--- config.mk ---
export PLATFORM = asap7
export DESIGN_NAME = stdp_synapse_array_flat
export DESIGN_NICKNAME = d
export VERILOG_FILES = /design/src/rtl/stdp_synapse_array_if.sv /design/src/rtl/stdp_synapse_array.sv /design/src/flat_wrapper.sv
export SDC_FILE = /design/constraint.sdc
export NUM_CORES = 1
export LEC_CHECK = 0
export BUFFER_PORTS_ARGS = -buffer_cell BUFx3_ASAP7_75t_R
export CORE_AREA = 3 3 26.7 26.9
export CORNER = BC
export DETAILED_ROUTE_END_ITERATION = 8
export DIE_AREA = 0 0 29.7 29.9
export PLACE_DENSITY = 0.58
export SYNTH_ARGS = -nofsm -noshare
export SYNTH_HDL_FRONTEND = slang
export SYNTH_SLANG_ARGS = --single-unit
--- constraint.sdc ---
# times in ps, capacitances in fF
create_clock -name clock -period 1190 [get_ports clock]
set_clock_uncertainty 5 [all_clocks]
set_input_delay 178.5 -clock clock [delete_from_list [all_inputs] [get_ports clock]]
set_output_delay 178.5 -clock clock [all_outputs]
set_load 2 [all_outputs]
--- src/rtl/stdp_synapse_array_if.sv ---
// Signal bundle for the STDP synapse array: learning controls, spike inputs, weight read port
// and scan status. The master side drives the neuron/learning inputs; the slave side is the array.
interface stdp_synapse_array_if #(
  parameter int unsigned N_PRE   = 16,
  parameter int unsigned WIN     = 8,
  parameter int unsigned W_WIDTH = 4
);
  localparam int unsigned AW = $clog2(N_PRE);
  localparam int unsigned DW = $clog2(WIN) + 1;

  logic                 write;
  logic [N_PRE-1:0]     pre_spike;
  logic                 post_spike;
  logic [AW-1:0]        rd_addr;
  logic [W_WIDTH-1:0]   rd_weight;
  logic                 busy;
  logic                 update_done;
  logic signed [DW-1:0] dt_last;

  modport master (
    output write, pre_spike, post_spike, rd_addr,
    input  rd_weight, busy, update_done, dt_last
  );

  modport slave (
    input  write, pre_spike, post_spike, rd_addr,
    output rd_weight, busy, update_done, dt_last
  );
endinterface

--- src/rtl/stdp_synapse_array.sv ---
// STDP learning engine for one postsynaptic neuron: per-channel spike history, and on each
// postsynaptic spike a one-synapse-per-cycle scan applying saturating LTP/LTD to the weights.
module stdp_synapse_array #(
  parameter int unsigned N_PRE    = 16,
  parameter int unsigned WIN      = 8,
  parameter int unsigned W_WIDTH  = 4,
  parameter int unsigned W_INIT   = 8,
  parameter int unsigned LTP_STEP = 1,
  parameter int unsigned LTD_STEP = 1
) (
  input logic                clock,
  input logic                reset,
  stdp_synapse_array_if.slave bus
);
  localparam int unsigned AW = $clog2(N_PRE);
  localparam int unsigned AB = $clog2(WIN);
  localparam int unsigned DW = AB + 1;
  localparam int unsigned CW = W_WIDTH + 2;
  localparam logic [W_WIDTH-1:0] WMax = '1;

  typedef enum logic [1:0] {StIdle, StScan, StDone} state_e;

  state_e               state_q;
  logic                 pending_q;
  logic [AW-1:0]        idx_q;
  logic                 busy_q;
  logic                 update_done_q;
  logic signed [DW-1:0] dt_last_q;

  // History keeps only ages 1..WIN-1; age 0 is the live pre_spike input.
  logic [WIN-2:0]       hist_q   [N_PRE];
  logic [WIN-1:0]       cur      [N_PRE];
  logic [WIN-1:0]       snap_q   [N_PRE];
  logic [W_WIDTH-1:0]   weight_q [N_PRE];

  logic                 trigger;
  logic [WIN-1:0]       snap_sel;
  logic                 hit;
  logic [AB-1:0]        age;
  logic signed [CW-1:0] w_ext;
  logic signed [CW-1:0] sum;
  logic [W_WIDTH-1:0]   w_new;
  logic signed [DW-1:0] dt_new;
  logic [W_WIDTH-1:0]   rd_weight_c;

  assign trigger = bus.post_spike & bus.write;

  always_comb begin
    for (int i = 0; i < N_PRE; i++) begin
      cur[i] = {hist_q[i], bus.pre_spike[i]};
    end
  end

  always_ff @(posedge clock or posedge reset) begin
    if (reset) begin
      for (int i = 0; i < N_PRE; i++) hist_q[i] <= '0;
    end else begin
      for (int i = 0; i < N_PRE; i++) hist_q[i] <= cur[i][WIN-2:0];
    end
  end

  // Youngest pre spike in the snapshot of the synapse currently being scanned.
  always_comb begin
    snap_sel = snap_q[idx_q];
    hit      = 1'b0;
    age      = '0;
    for (int j = WIN - 1; j >= 0; j--) begin
      if (snap_sel[j]) begin
        hit = 1'b1;
        age = AB'(j);
      end
    end
  end

  always_comb begin
    w_ext = $signed({2'b00, weight_q[idx_q]});
    if (hit) begin
      if ({1'b0, age} < DW'(WIN / 2)) sum = w_ext + $signed(CW'(2 * LTP_STEP));
      else                            sum = w_ext + $signed(CW'(LTP_STEP));
    end else begin
      sum = w_ext - $signed(CW'(LTD_STEP));
    end
    if (sum[CW-1])                         w_new = '0;
    else if (sum > $signed({2'b00, WMax})) w_new = WMax;
    else                                   w_new = sum[W_WIDTH-1:0];
    dt_new = hit ? $signed({1'b0, age}) : '1;
  end

  always_ff @(posedge clock or posedge reset) begin
    if (reset) begin
      state_q       <= StIdle;
      pending_q     <= 1'b0;
      idx_q         <= '0;
      busy_q        <= 1'b0;
      update_done_q <= 1'b0;
      dt_last_q     <= '0;
      for (int i = 0; i < N_PRE; i++) begin
        snap_q[i]   <= '0;
        weight_q[i] <= W_WIDTH'(W_INIT);
      end
    end else begin
      update_done_q <= 1'b0;
      case (state_q)
        StIdle: begin
          if (trigger) begin
            for (int i = 0; i < N_PRE; i++) snap_q[i] <= cur[i];
            idx_q   <= '0;
            busy_q  <= 1'b1;
            state_q <= StScan;
          end
        end
        StScan: begin
          weight_q[idx_q] <= w_new;
          dt_last_q       <= dt_new;
          if (trigger) pending_q <= 1'b1;
          if (idx_q == AW'(N_PRE - 1)) begin
            update_done_q <= 1'b1;
            state_q       <= StDone;
          end else begin
            idx_q <= idx_q + 1'b1;
          end
        end
        StDone: begin
          // A spike arriving in DONE is serviced by the same restart as an older pending one.
          if (pending_q || trigger) begin
            for (int i = 0; i < N_PRE; i++) snap_q[i] <= cur[i];
            pending_q <= 1'b0;
            idx_q     <= '0;
            state_q   <= StScan;
          end else begin
            busy_q  <= 1'b0;
            state_q <= StIdle;
          end
        end
        default: begin
          busy_q  <= 1'b0;
          state_q <= StIdle;
        end
      endcase
    end
  end

  always_comb begin
    rd_weight_c = '0;
    for (int i = 0; i < N_PRE; i++) begin
      if (bus.rd_addr == AW'(i)) rd_weight_c = weight_q[i];
    end
  end

  assign bus.rd_weight   = rd_weight_c;
  assign bus.busy        = busy_q;
  assign bus.update_done = update_done_q;
  assign bus.dt_last     = dt_last_q;
endmodule

--- src/flat_wrapper.sv ---
// flat-port wrapper written by rule: the top's interface ports become plain ports
module stdp_synapse_array_flat 
#(
  parameter int unsigned N_PRE    = 16,
  parameter int unsigned WIN      = 8,
  parameter int unsigned W_WIDTH  = 4,
  parameter int unsigned W_INIT   = 8,
  parameter int unsigned LTP_STEP = 1,
  parameter int unsigned LTD_STEP = 1
)
  (clock, reset, bus_write, bus_pre_spike, bus_post_spike, bus_rd_addr, bus_rd_weight, bus_busy, bus_update_done, bus_dt_last);
  stdp_synapse_array_if #(.N_PRE(N_PRE), .WIN(WIN), .W_WIDTH(W_WIDTH)) bus_i ();
  input logic clock;
  input logic reset;
  input wire logic [$bits(bus_i.write)-1:0] bus_write;
  input wire logic [$bits(bus_i.pre_spike)-1:0] bus_pre_spike;
  input wire logic [$bits(bus_i.post_spike)-1:0] bus_post_spike;
  input wire logic [$bits(bus_i.rd_addr)-1:0] bus_rd_addr;
  output wire logic [$bits(bus_i.rd_weight)-1:0] bus_rd_weight;
  output wire logic [$bits(bus_i.busy)-1:0] bus_busy;
  output wire logic [$bits(bus_i.update_done)-1:0] bus_update_done;
  output wire logic [$bits(bus_i.dt_last)-1:0] bus_dt_last;
  assign bus_i.write = bus_write;
  assign bus_i.pre_spike = bus_pre_spike;
  assign bus_i.post_spike = bus_post_spike;
  assign bus_i.rd_addr = bus_rd_addr;
  assign bus_rd_weight = bus_i.rd_weight;
  assign bus_busy = bus_i.busy;
  assign bus_update_done = bus_i.update_done;
  assign bus_dt_last = bus_i.dt_last;
  stdp_synapse_array #(.N_PRE(N_PRE), .WIN(WIN), .W_WIDTH(W_WIDTH), .W_INIT(W_INIT), .LTP_STEP(LTP_STEP), .LTD_STEP(LTD_STEP)) u_core (.clock(clock), .reset(reset), .bus(bus_i));
endmodule
### Word level (Yosys, flattened, before mapping)

Cells that the tools add are included.

| storage, ports and cells | value |
|---|---|
| register bits | 317 |
| bits in latches | 0 |
| memory bits (writable) | 0 |
| bits in read-only memories | 0 |
| output and inout port bits | 10 |
| word-level logic and storage cells | 165 |
| memories | 0 |

| operators by class | value |
|---|---|
| add/subtract/negate cells | 4 |
| multiply operators | 0 |
| divide/modulo/power cells | 0 |
| magnitude comparators | 4 |
| equal/unequal tests | 24 |
| shift-type cells | 0 |
| mux-type cells | 64 |
| bitwise operators | 3 |
| reduce and logical (&&, ||, !) cells | 12 |

Operator list:

| operator | count |
|---|---|
| $mux W128 | 2 |
| $pmux W128 S2 | 1 |
| $mux W4 | 25 |
| $bwmux W64 | 1 |
| $eq A4 B4 Y1 const B | 9 |
| $bmux W8 S4 | 1 |
| $mux W3 | 8 |
| $bmux W4 S4 | 1 |
| $demux W4 S4 | 1 |
| $eq A4 B3 Y1 const B | 4 |
| $mux W8 | 2 |
| $mux W1 | 14 |
| $mux W6 | 2 |
| $pmux W4 S3 | 1 |
| $reduce_and A3 Y1 | 3 |
| $eq A4 B2 Y1 const B | 2 |
| $ne A2 B1 Y1 const B | 4 |
| $gt A6 B5 Y1 const B | 1 |
| $pmux W2 S3 | 1 |
| $add A4 B1 Y5 const B | 1 |
| $add A4 B2 Y5 const B | 1 |
| $ge A5 B5 Y1 const B | 1 |
| $lt A5 B1 Y1 const B | 1 |
| $not A4 Y5 | 1 |
| 20 further kinds | 23 |

### Longest topological paths before layout

Gate-level depths: netlist (run 1).

| logic depth | value |
|---|---|
| depth in word-level cells | 19 |
| gate-level depth with buffers | 13 |
| gate-level depth less buffers | 9 |

### Least setup slack after synthesis (run 1)

Ideal clock, no wire load.

| timing | value |
|---|---|
| path type | input -> output |
| start | input port bus_rd_addr[2] |
| end | output port bus_rd_weight[1] |
| arrival | 366.7 ps |
| required time | 1,006.5 ps |
| setup slack | 639.8 ps |
| stages | 10 |
| path buffers | 1 |
| path through | BUFx2 INVx1 OR3x1 OA211x2 OA21x2 OR3x1 AO32x1 AO221x1 INVx1 OR3x1 |

| between the ends | value |
|---|---|
| cells in the longest elaborated chain, start to end | 17 |

RTL lines:

| element | line | text |
|---|---|---|
| from (decl) | flat_wrapper.sv:18 | `input wire logic [$bits(bus_i.rd_addr)-1:0] bus_rd_addr;` |
| $logic_not A4 Y1 | stdp_synapse_array.sv:146 | `if (bus.rd_addr == AW'(i)) rd_weight_c = weight_q[i];` |
| $mux W4 (15 in series) | stdp_synapse_array.sv:146 |  |
| $mux W4 * | stdp_synapse_array.sv:146 |  |
| to (decl) | flat_wrapper.sv:19 | `output wire logic [$bits(bus_i.rd_weight)-1:0] bus_rd_weight;` |

Mark *: on every way between the ends. The rest lies on a longest branch, timed or not.

### Final worst setup path (run 1)

| timing | value |
|---|---|
| start | input port bus_rd_addr[0] |
| end | output port bus_rd_weight[1] |

Same word-level chain as after synthesis.

==> results of run 1 <==
layer usage:
| layer | wire length [µm] | part of all wire, % | up-vias | global-route usage, % |
|---|---|---|---|---|
| M7 | 0 | 0 | - | 0 |
| M6 | 0 | 0 | 0 | 0 |
| M1 | - | - | 5099 | - |
| M3 | 2279 | 53 | 525 | 12.53 |
| M4 | 255 | 5.9 | 63 | 1.013 |
| M5 | 90 | 2.1 | 0 | 0.8509 |
| M2 | 1702 | 39 | 7978 | 13.08 |
stage by stage:
step           area, µm²  util [%]  worst slack [ps]  hold slack, ps
2_1_floorplan      235.1         -             171.5           27.58
3_3_place_gp       236.1     42.49             578.2           27.74
3_5_place_dp       236.1     42.49             576.1           27.92
4_1_cts            243.5     43.82             576.1           22.97
5_1_grt            244.1     43.94             567.8           24.34
6_report           244.1     43.94             574.0           22.40
layout make-up:
| cell class | count | area [µm²] | share of cell area (%) |
|---|---|---|---|
| clock buffers | 25 | 6.576 | 2.694 |
| clock inverters | 6 | 0.8019 | 0.3285 |
| inverters | 211 | 9.273 | 3.799 |
| multi-input cells | 857 | 83.79 | 34.33 |
| flip-flops and latches | 317 | 120.2 | 49.23 |
| well taps | 174 | 5.074 | 2.079 |
| tie cells | 317 | 13.87 | 5.680 |
| repair buffers | 44 | 4.549 | 1.864 |
kinds of logic (layout without fill, tap and decap cells):
group                  Yosys count  after routing  share of synthesized area [%]
AO/OA/AOI/OAI                  401            401                          19.59
XOR/XNOR                         1              1                        0.07246
buffers and inverters          308            286                          7.826
flip-flops                     317            317                          54.30
other                            1            317                        0.01976
AND/OR/NAND/NOR                455            455                          18.19
critical path, delay by kind of cell:
family / cells / cell delay (ps)
compound gates: 4 / 86
buf+inv: 4 / 100
simple gates: 3 / 63
cells in the mapped netlist, drive strengths merged (6+ instances only):
cell / number
AO32: 6
AND4: 11
AND2: 52
OR2: 6
DFFASRHQN: 317
AO221: 8
INV: 211
AOI21: 9
OR4: 11
OR3: 61
OA21: 195
BUF: 97
OA33: 6
NOR2: 10
AND3: 24
NAND2: 277
AOI22: 11
OA211: 87
AO21: 60
sequential cells by signal, indices dropped and copies added, names as in the netlist:
register / flops
u_core.snap_q: 128
u_core.cur: 112
u_core.weight_q: 64
u_core.bus.dt_last: 4
u_core.idx_q: 4
u_core.state_q: 2
u_core.bus.busy: 1
u_core.bus.update_done: 1
u_core.pending_q: 1
power breakdown:
group | total, mW | leakage [nW] | switching, mW | internal, mW
logic | 0.878 | 69.2 | 0.460 | 0.418
clock network | 0.302 | 6.97 | 0.144 | 0.158
registers | 0.678 | 38.4 | 0.105 | 0.572
total | 1.86 | 115 | 0.709 | 1.15
path summary, 6_finish.rpt:
| path | slack (ps) | end |
|---|---|---|
| max in group asynchronous | 840 | u_core.cur[42] |
| hold / removal | 22 | u_core.cur[87] |
| min in group asynchronous | 111 | u_core.snap_q[127] |
| setup reg to reg | 706 | u_core.weight_q[2] |
| setup / recovery | 574 | bus_rd_weight[1] |
| hold reg to reg | 22 | u_core.cur[87] |
==> results_dict.tcl, run 1 <==
set metrics [dict create \
    p_total_mw 1.858 \
    overflow 0 \
    dr.pass1.iters 4 \
    start_util_pct 39.84 \
    crit_path_max_fanout 30 \
    area_delta_synth_final_pct 10.29 \
    ys_warn_count 1 \
    hold_violations 0 \
    grt_max_degree 120 \
    numCtsBuffers 18 \
    final_cells 1951 \
    fp.dieH_um 29.90 \
    final_cell_mix "317 x DFFASRHQNx1, 317 x TIEHIx1, 277 x NAND2x1" \
    detail_route.vias_per_cell 7.004 \
    post-place-cells 1918 \
    drc 0 \
    wl_mm 4.328 \
    synth_top_cell_by_area "DFFASRHQNx1" \
    fmax_ghz 1.623 \
    synth-main-ff-cell "DFFASRHQNx1" \
    hpwl_mm 2.799 \
    required_ps 1007 \
    htree_num_levels 1 \
    min_path_cells 1 \
    tightest_slew_ps 253.4 \
    cpPeakStageDelay_ps 49 \
    nFillCells 2777 \
    netlist.area_leader.share_pct 54.30 \
    synthCells 1483 \
    power.density_nw_per_um2 7611 \
    die_w_um 29.70 \
    post_cts_resized 0 \
    status "finished, final reports clean" \
    avgRoutedWirePerCell_um 2.218 \
    slew_headroom_pct 20.80 \
    post-route-min-period_ps 616.0 \
    avgSynthCellArea_um2 0.1492 \
    reg2reg_depth 10 \
    synth_seq_area_share_pct 54.30 \
    leakagePower_nw 114.5 \
    drv_slew 0 \
    r2r-start "u_core.idx_q[0]" \
    design.die.area_um2 888.0 \
    cts_root_buffer "BUFx8" \
    drv_cap 0 \
    path_cells "BUFx3, INVx1, OR3x1, OA211x2, OA21x2, OR3x1, AO32x1, AO221x1, INVx1, OR3x1, BUFx3" \
    hold_class "register to register" \
    endpoint_kind "output pin" \
    path_clk_slew_ps 15 \
    startpoint_type "input pin" \
    hold_start "u_core.cur[86]" \
    synth-async-reset-ratio_pct 100.0 \
    cts_tree "done" \
    finalCritPeriodShare_pct 51.76 \
    cp_common_cell "OR3x1" \
    crit_arrival_ps 432 \
    crit_slowest_cell "INVx1" \
    rsz0062_at_grt "no" \
    yosys_register_bits 317 \
    netlist_area_um2 221.3 \
    crit_type "input pin to output pin" \
    nets 1790 \
    clk_path_buf_depth 3 \
    grt_usage_pct 5.711 \
    gp_congestion 0.5533 \
    cts_setup_buffers 0 \
    first_global_vias 12360 \
    cp-startpoint "bus_rd_addr[0]" \
    ant_nets 0 \
    rows 87 \
    clkLatencyLatePin_ps 71 \
    port_buffers 33 \
    setup_viol 0 \
    io_pins 34 \
    grt_pass1_wl_mm 6.716 \
    dr_total_vias 13670 \
    ir_worst_vdd_mv 2.167 \
    yosysUniqueCellTypes 37 \
    diodes 0 \
    drt_iter0_markers 320 \
    clock_sinks 317 \
    core_um2 555.6 \
    drive_gt1_share_pct 24.42 \
    setup_tns_ps 0 \
    synth_area_leaders "DFFASRHQNx1 54%, NAND2x1 11%, OA21x2 9.0%" \
    postCtsHoldBufs 0 \
]
Power figures use the tool's default switching activity.
==> run 2, diff against run 1 <==
--- a/config.mk
+++ b/config.mk
@@ -10,7 +10,7 @@
 export CORNER = BC
 export DETAILED_ROUTE_END_ITERATION = 8
 export DIE_AREA = 0 0 29.7 29.9
-export PLACE_DENSITY = 0.58
+export PLACE_DENSITY = 0.6
 export SYNTH_ARGS = -nofsm -noshare
 export SYNTH_HDL_FRONTEND = slang
 export SYNTH_SLANG_ARGS = --single-unit
==> constraint.sdc (replaced) <==
# times in ps, capacitances in fF
create_clock -name clock -period 510 [get_ports clock]
set_clock_uncertainty 5 [all_clocks]
set_input_delay 76.5 -clock clock [delete_from_list [all_inputs] [get_ports clock]]
set_output_delay 76.5 -clock clock [all_outputs]
set_load 2 [all_outputs]
==> run 2 against run 1 <==
Routed wire length decreased by 0.30%. Critical path depth decreased by 2. Register-to-register slack worse by 670 ps. Sequential power rose by 130%. Global-route usage about the same. Combinational power increased by 130%. Critical endpoint is now u_core.weight_q[2]. Die area unchanged.
==> results_dict.tcl, run 2 (synthesized netlist as in run 1, its figures left out) <==
set metrics [dict create \
    gp_congestion 0.5611 \
    area_delta_synth_final_pct 11.05 \
    rows 87 \
    drv_cap 0 \
    endpoint_kind "register" \
    fmax_ghz 2.128 \
    pwr-share-clk_pct 16.9 \
    numCtsBuffers 19 \
    cts_tree "done" \
    htree_num_levels 1 \
    startpoint_type "register" \
    nets 1808 \
    power.density_nw_per_um2 17810 \
    status "finished, final reports clean" \
    crit_path_max_fanout 89 \
    p_int_mw 2.702 \
    r2r-start "u_core.idx_q[0]" \
    seq_area_um2 120.2 \
    io_pins 34 \
    diodes 0 \
    detail_route.vias_per_cell 7.063 \
    grt_usage_pct 5.684 \
    clkLatencyLatePin_ps 70 \
    hold_violations 0 \
    reg2reg_depth 9 \
    post_cts_resized 0 \
    combPwrFrac_pct 47.1 \
    start_util_pct 39.84 \
    clock_sinks 317 \
    fp.dieH_um 29.90 \
    holdWs_ps 7.999 \
    setup_viol 0 \
    p_total_mw 4.377 \
    ant_nets 0 \
    dr_total_vias 13920 \
    crit_arrival_ps 530 \
    first_global_vias 12370 \
    p_sw_mw 1.675 \
    wl_mm 4.315 \
    nFillCells 2738 \
    drv_slew 0 \
    drc 0 \
    switching_share_pct 38.27 \
    clk_path_buf_depth 3 \
    die_w_um 29.70 \
    drt_iter0_markers 414 \
    crit_type "register to register" \
    core_um2 555.6 \
    path_clk_slew_ps 16 \
    rsz0062_at_grt "no" \
    grt_max_degree 119 \
    avgRoutedWirePerCell_um 2.189 \
    worst-path-buf-inv 1 \
    slew_headroom_pct 16.64 \
    drive_gt1_share_pct 25.26 \
    grt_pass1_wl_mm 6.708 \
    largest_register "u_core.snap_q" \
    port_buffers 33 \
    seq_power_share_pct 36.0 \
    cts_root_buffer "BUFx8" \
    finalCritPeriodShare_pct 92.13 \
    crit_slowest_cell "OA211x2" \
    hold_class "input pin to asynchronous set/reset pin" \
    dr.pass1.iters 4 \
    hpwl_mm 2.829 \
    reg2reg_slack_ps 40 \
    overflow 0 \
    postCtsHoldBufs 16 \
    cts_setup_buffers 0 \
    crit_family "compound AO/OA/AOI/OAI gates" \
    tightest_slew_ps 266.8 \
    leakagePower_nw 115.2 \
    r2r_end "u_core.weight_q[2]" \
    largest_reg_flops 128 \
    setup_tns_ps 0 \
    required_ps 571 \
    path_cells "BUFx6f, OA211x2, OA33x2, AND2x2, AO21x1, OR4x2, AND3x1, OR4x1, OA22x2" \
    final_cell_mix "317 x DFFASRHQNx1, 317 x TIEHIx1, 277 x NAND2x1" \
    multi_input_area_um2 83.79 \
    ir_worst_vdd_mv 8.519 \
    post-route-min-period_ps 469.8 \
    design.die.area_um2 888.0 \
    cpPeakStageDelay_ps 82 \
]
[run 2: through the flow]
step                utilization [%]  cell area (µm²)  instances  worst slack (ps)
floorplan                         -            235.2       1799             6.391
global placement              42.58            236.6       1921             106.6
detailed placement            42.58            236.6       1921             104.4
CTS                           44.24            245.8       1971             103.3
global route                  44.24            245.8       1971             57.42
finish                        44.24            245.8       1971             40.16
[run 2: area by class of cell]
type	count	area share [%]
repair buffers	61	2.242
clock buffers	24	2.711
multi-input cells	857	34.09
inverters	211	3.790
tie cells	317	5.641
clock inverters	10	0.5695
well taps	174	2.064
flip-flops and latches	317	48.89
[run 2: layer usage]
layer / track usage, % / up-vias / wire length, µm
M5: 0.9085 / 0 / 91
M3: 12.36 / 590 / 2269
M7: 0 / - / 0
M6: 0 / 0 / 0
M4: 1.073 / 64 / 293
M2: 13.04 / 8131 / 1660
M1: - / 5137 / -
[run 2: power by group through the flow]
stage / logic (mW) / clock network, mW / registers (mW)
finish: 2.06 / 0.738 / 1.58
global route: 2.15 / 0.774 / 1.59
CTS: 2.05 / 0.748 / 1.58
detailed placement: 2.04 / 0 / 1.60
global placement: 2.03 / 0 / 1.60
floorplan: 1.91 / 0 / 1.57
[run 2: how the worst max path moves through the flow]
stage / depth (start not counted) / end / startpoint
after floorplan: 1 / u_core.weight_q[11] / reset
after global placement: 11 / bus_rd_weight[1] / bus_rd_addr[0]
after detailed placement: 11 / bus_rd_weight[1] / bus_rd_addr[0]
after CTS: 9 / u_core.weight_q[37] / u_core.idx_q[1]
after global routing: 10 / u_core.weight_q[2] / u_core.idx_q[0]
final: 9 / u_core.weight_q[2] / u_core.idx_q[0]
[run 2: worst register-to-register path, stage delays in order, from the launching register on]
cell	delay (ps)
DFFASRHQNx1	52
BUFx6f	25
OA211x2	162
OA33x2	31
AND2x2	18
AO21x1	21
OR4x2	40
AND3x1	16
OR4x1	57
OA22x2	39
==> run 3, diff against run 2 <==
--- a/constraint.sdc
+++ b/constraint.sdc
@@ -3,4 +3,4 @@
 set_clock_uncertainty 5 [all_clocks]
 set_input_delay 76.5 -clock clock [delete_from_list [all_inputs] [get_ports clock]]
 set_output_delay 76.5 -clock clock [all_outputs]
-set_load 2 [all_outputs]
+set_load 1 [all_outputs]
==> run 3 against run 2 <==
First-iteration DRC count grew 3.1%. Sequential power is essentially flat. Critical path depth is 2 higher. Clock-buffer cell count rose by 2. Largest cell class unchanged. Via count down 0.37%. Worst setup slack better by 59 ps. Hold slack better by 2.7 ps. Routed wire length is 0.72% higher. Die area unchanged. Maximum frequency grew 14%. Critical path type is now input pin to output pin.
==> results_dict.tcl, run 3 (synthesized netlist as in run 1, its figures left out) <==
set metrics [dict create \
    crit_type "input pin to output pin" \
    post_cts_resized 0 \
    clock_sinks 317 \
    start_util_pct 39.84 \
    startpoint_type "input pin" \
    drv_cap 0 \
    power.density_nw_per_um2 17700 \
    avgRoutedWirePerCell_um 2.203 \
    fmax_ghz 2.432 \
    seq_power_share_pct 36.2 \
    grt_pass1_wl_mm 6.789 \
    setup_viol 0 \
    p_total_mw 4.348 \
    dr.pass1.iters 4 \
    rsz0062_at_grt "no" \
    first_global_vias 12510 \
    cts_root_buffer "BUFx8" \
    die_w_um 29.70 \
    switching_share_pct 38.15 \
    hpwl_mm 2.871 \
    gp_congestion 0.5652 \
    final_util_pct 44.21 \
    ant_nets 0 \
    largest_reg_flops 128 \
    endpoint_kind "output pin" \
    ir_worst_vdd_mv 8.256 \
    r2r-start "u_core.idx_q[1]" \
    area_delta_synth_final_pct 10.98 \
    p_sw_mw 1.659 \
    hold_class "input pin to asynchronous set/reset pin" \
    p_int_mw 2.689 \
    hold_violations 0 \
    dr_wl_m3_mm 2.297 \
    core_um2 555.6 \
    final_cell_mix "317 x DFFASRHQNx1, 317 x TIEHIx1, 277 x NAND2x1" \
    pwr-share-clk_pct 16.6 \
    fp.dieH_um 29.90 \
    reg2reg_slack_ps 106 \
    io_pins 34 \
    largest_register "u_core.snap_q" \
    post-route-min-period_ps 411.2 \
    rows 87 \
    leakagePower_nw 115.4 \
    m4WireLength_um 282 \
    port_buffers 33 \
    crit_arrival_ps 330 \
    r2r_end "u_core.weight_q[37]" \
    cts_tree "done" \
    numCtsBuffers 19 \
    htree_num_levels 1 \
    drv_slew 0 \
    slew_headroom_pct 6.793 \
    clkLatencyLatePin_ps 71 \
    nets 1811 \
    required_ps 429 \
    drive_gt1_share_pct 25.35 \
    reg2reg_depth 9 \
    clk_path_buf_depth 3 \
    setup_tns_ps 0 \
    drt_iter0_markers 427 \
    drc 0 \
    diodes 0 \
    wl_mm 4.346 \
    status "finished, final reports clean" \
    overflow 0 \
    crit_path_max_fanout 30 \
    path_clk_slew_ps 14 \
    grt_max_degree 98 \
    grt_usage_pct 5.728 \
    detail_route.vias_per_cell 7.030 \
    dr_total_vias 13870 \
    design.die.area_um2 888.0 \
    combPwrFrac_pct 47.2 \
    m2_length_mm 1.677 \
    tightest_slew_ps 298.3 \
    finalCritPeriodShare_pct 80.63 \
]
run 3: cell count changes in the layout (fill, tap and decap cells not counted), sizes merged:
cell	change
CKINVDC	-2
BUF	+5
INV	-1
run 3: critical path, cell delays in order:
cell and delay (ps):
BUFx3 27, INVx1 50, OR3x1 30, OA211x2 26, OA21x2 18, OR3x1 20, AO32x1 22, AO221x1 21
INVx1 7, OR3x1 12, BUFx3 12
run 3: timing repair:
item / CTS / global route
hold buffers: 16 / 0
endpoints found under the hold margin: 16 / 0
setup buffers: 0 / 0
run 3: metal layers:
| layer | global-route usage [%] | part of all wire (%) |
|---|---|---|
| M2 | 13.06 | 39 |
| M6 | 0 | 0 |
| M3 | 12.61 | 53 |
| M4 | 1.030 | 6.5 |
| M5 | 0.8509 | 2.0 |
| M7 | 0 | 0 |
run 3: how the worst max path moves through the flow:
stage                        start                   to  slack (ps)  depth (start not counted)
CTS                 bus_rd_addr[0]     bus_rd_weight[1]         105                         11
global route        bus_rd_addr[0]     bus_rd_weight[1]          89                         11
detailed placement  bus_rd_addr[0]     bus_rd_weight[1]         105                         11
floorplan                    reset  u_core.weight_q[11]           6                          1
finish              bus_rd_addr[0]     bus_rd_weight[1]          99                         11
global placement    bus_rd_addr[0]     bus_rd_weight[1]         107                         11
run 3: cell type report:
type	count	area (µm²)
repair buffers	64	5.949
clock inverters	7	0.7727
well taps	174	5.074
tie cells	317	13.87
fillers	2833	310.0
inverters	211	9.317
multi-input cells	857	83.79
flip-flops and latches	317	120.2
clock buffers	26	6.692
run 3: power by group through the flow:
stage | combinational, mW | sequential, mW | clock [mW]
after floorplan | 1.90 | 1.57 | 0
final | 2.05 | 1.58 | 0.720
after global routing | 2.15 | 1.59 | 0.758
after CTS | 2.05 | 1.58 | 0.732
after detailed placement | 2.03 | 1.60 | 0
after global placement | 2.02 | 1.60 | 0
run 3: metrics by stage:
stage / std cells / instance area, µm² / setup WS (ps) / hold slack, ps
after floorplan: 1799 / 235.2 / 6.391 / 27.58
after global placement: 1923 / 236.7 / 107.2 / 27.67
after detailed placement: 1923 / 236.7 / 105.1 / 27.83
after CTS: 1972 / 245.3 / 104.9 / 6.578
after global routing: 1973 / 245.6 / 88.72 / 6.352
final: 1973 / 245.6 / 98.78 / 10.72
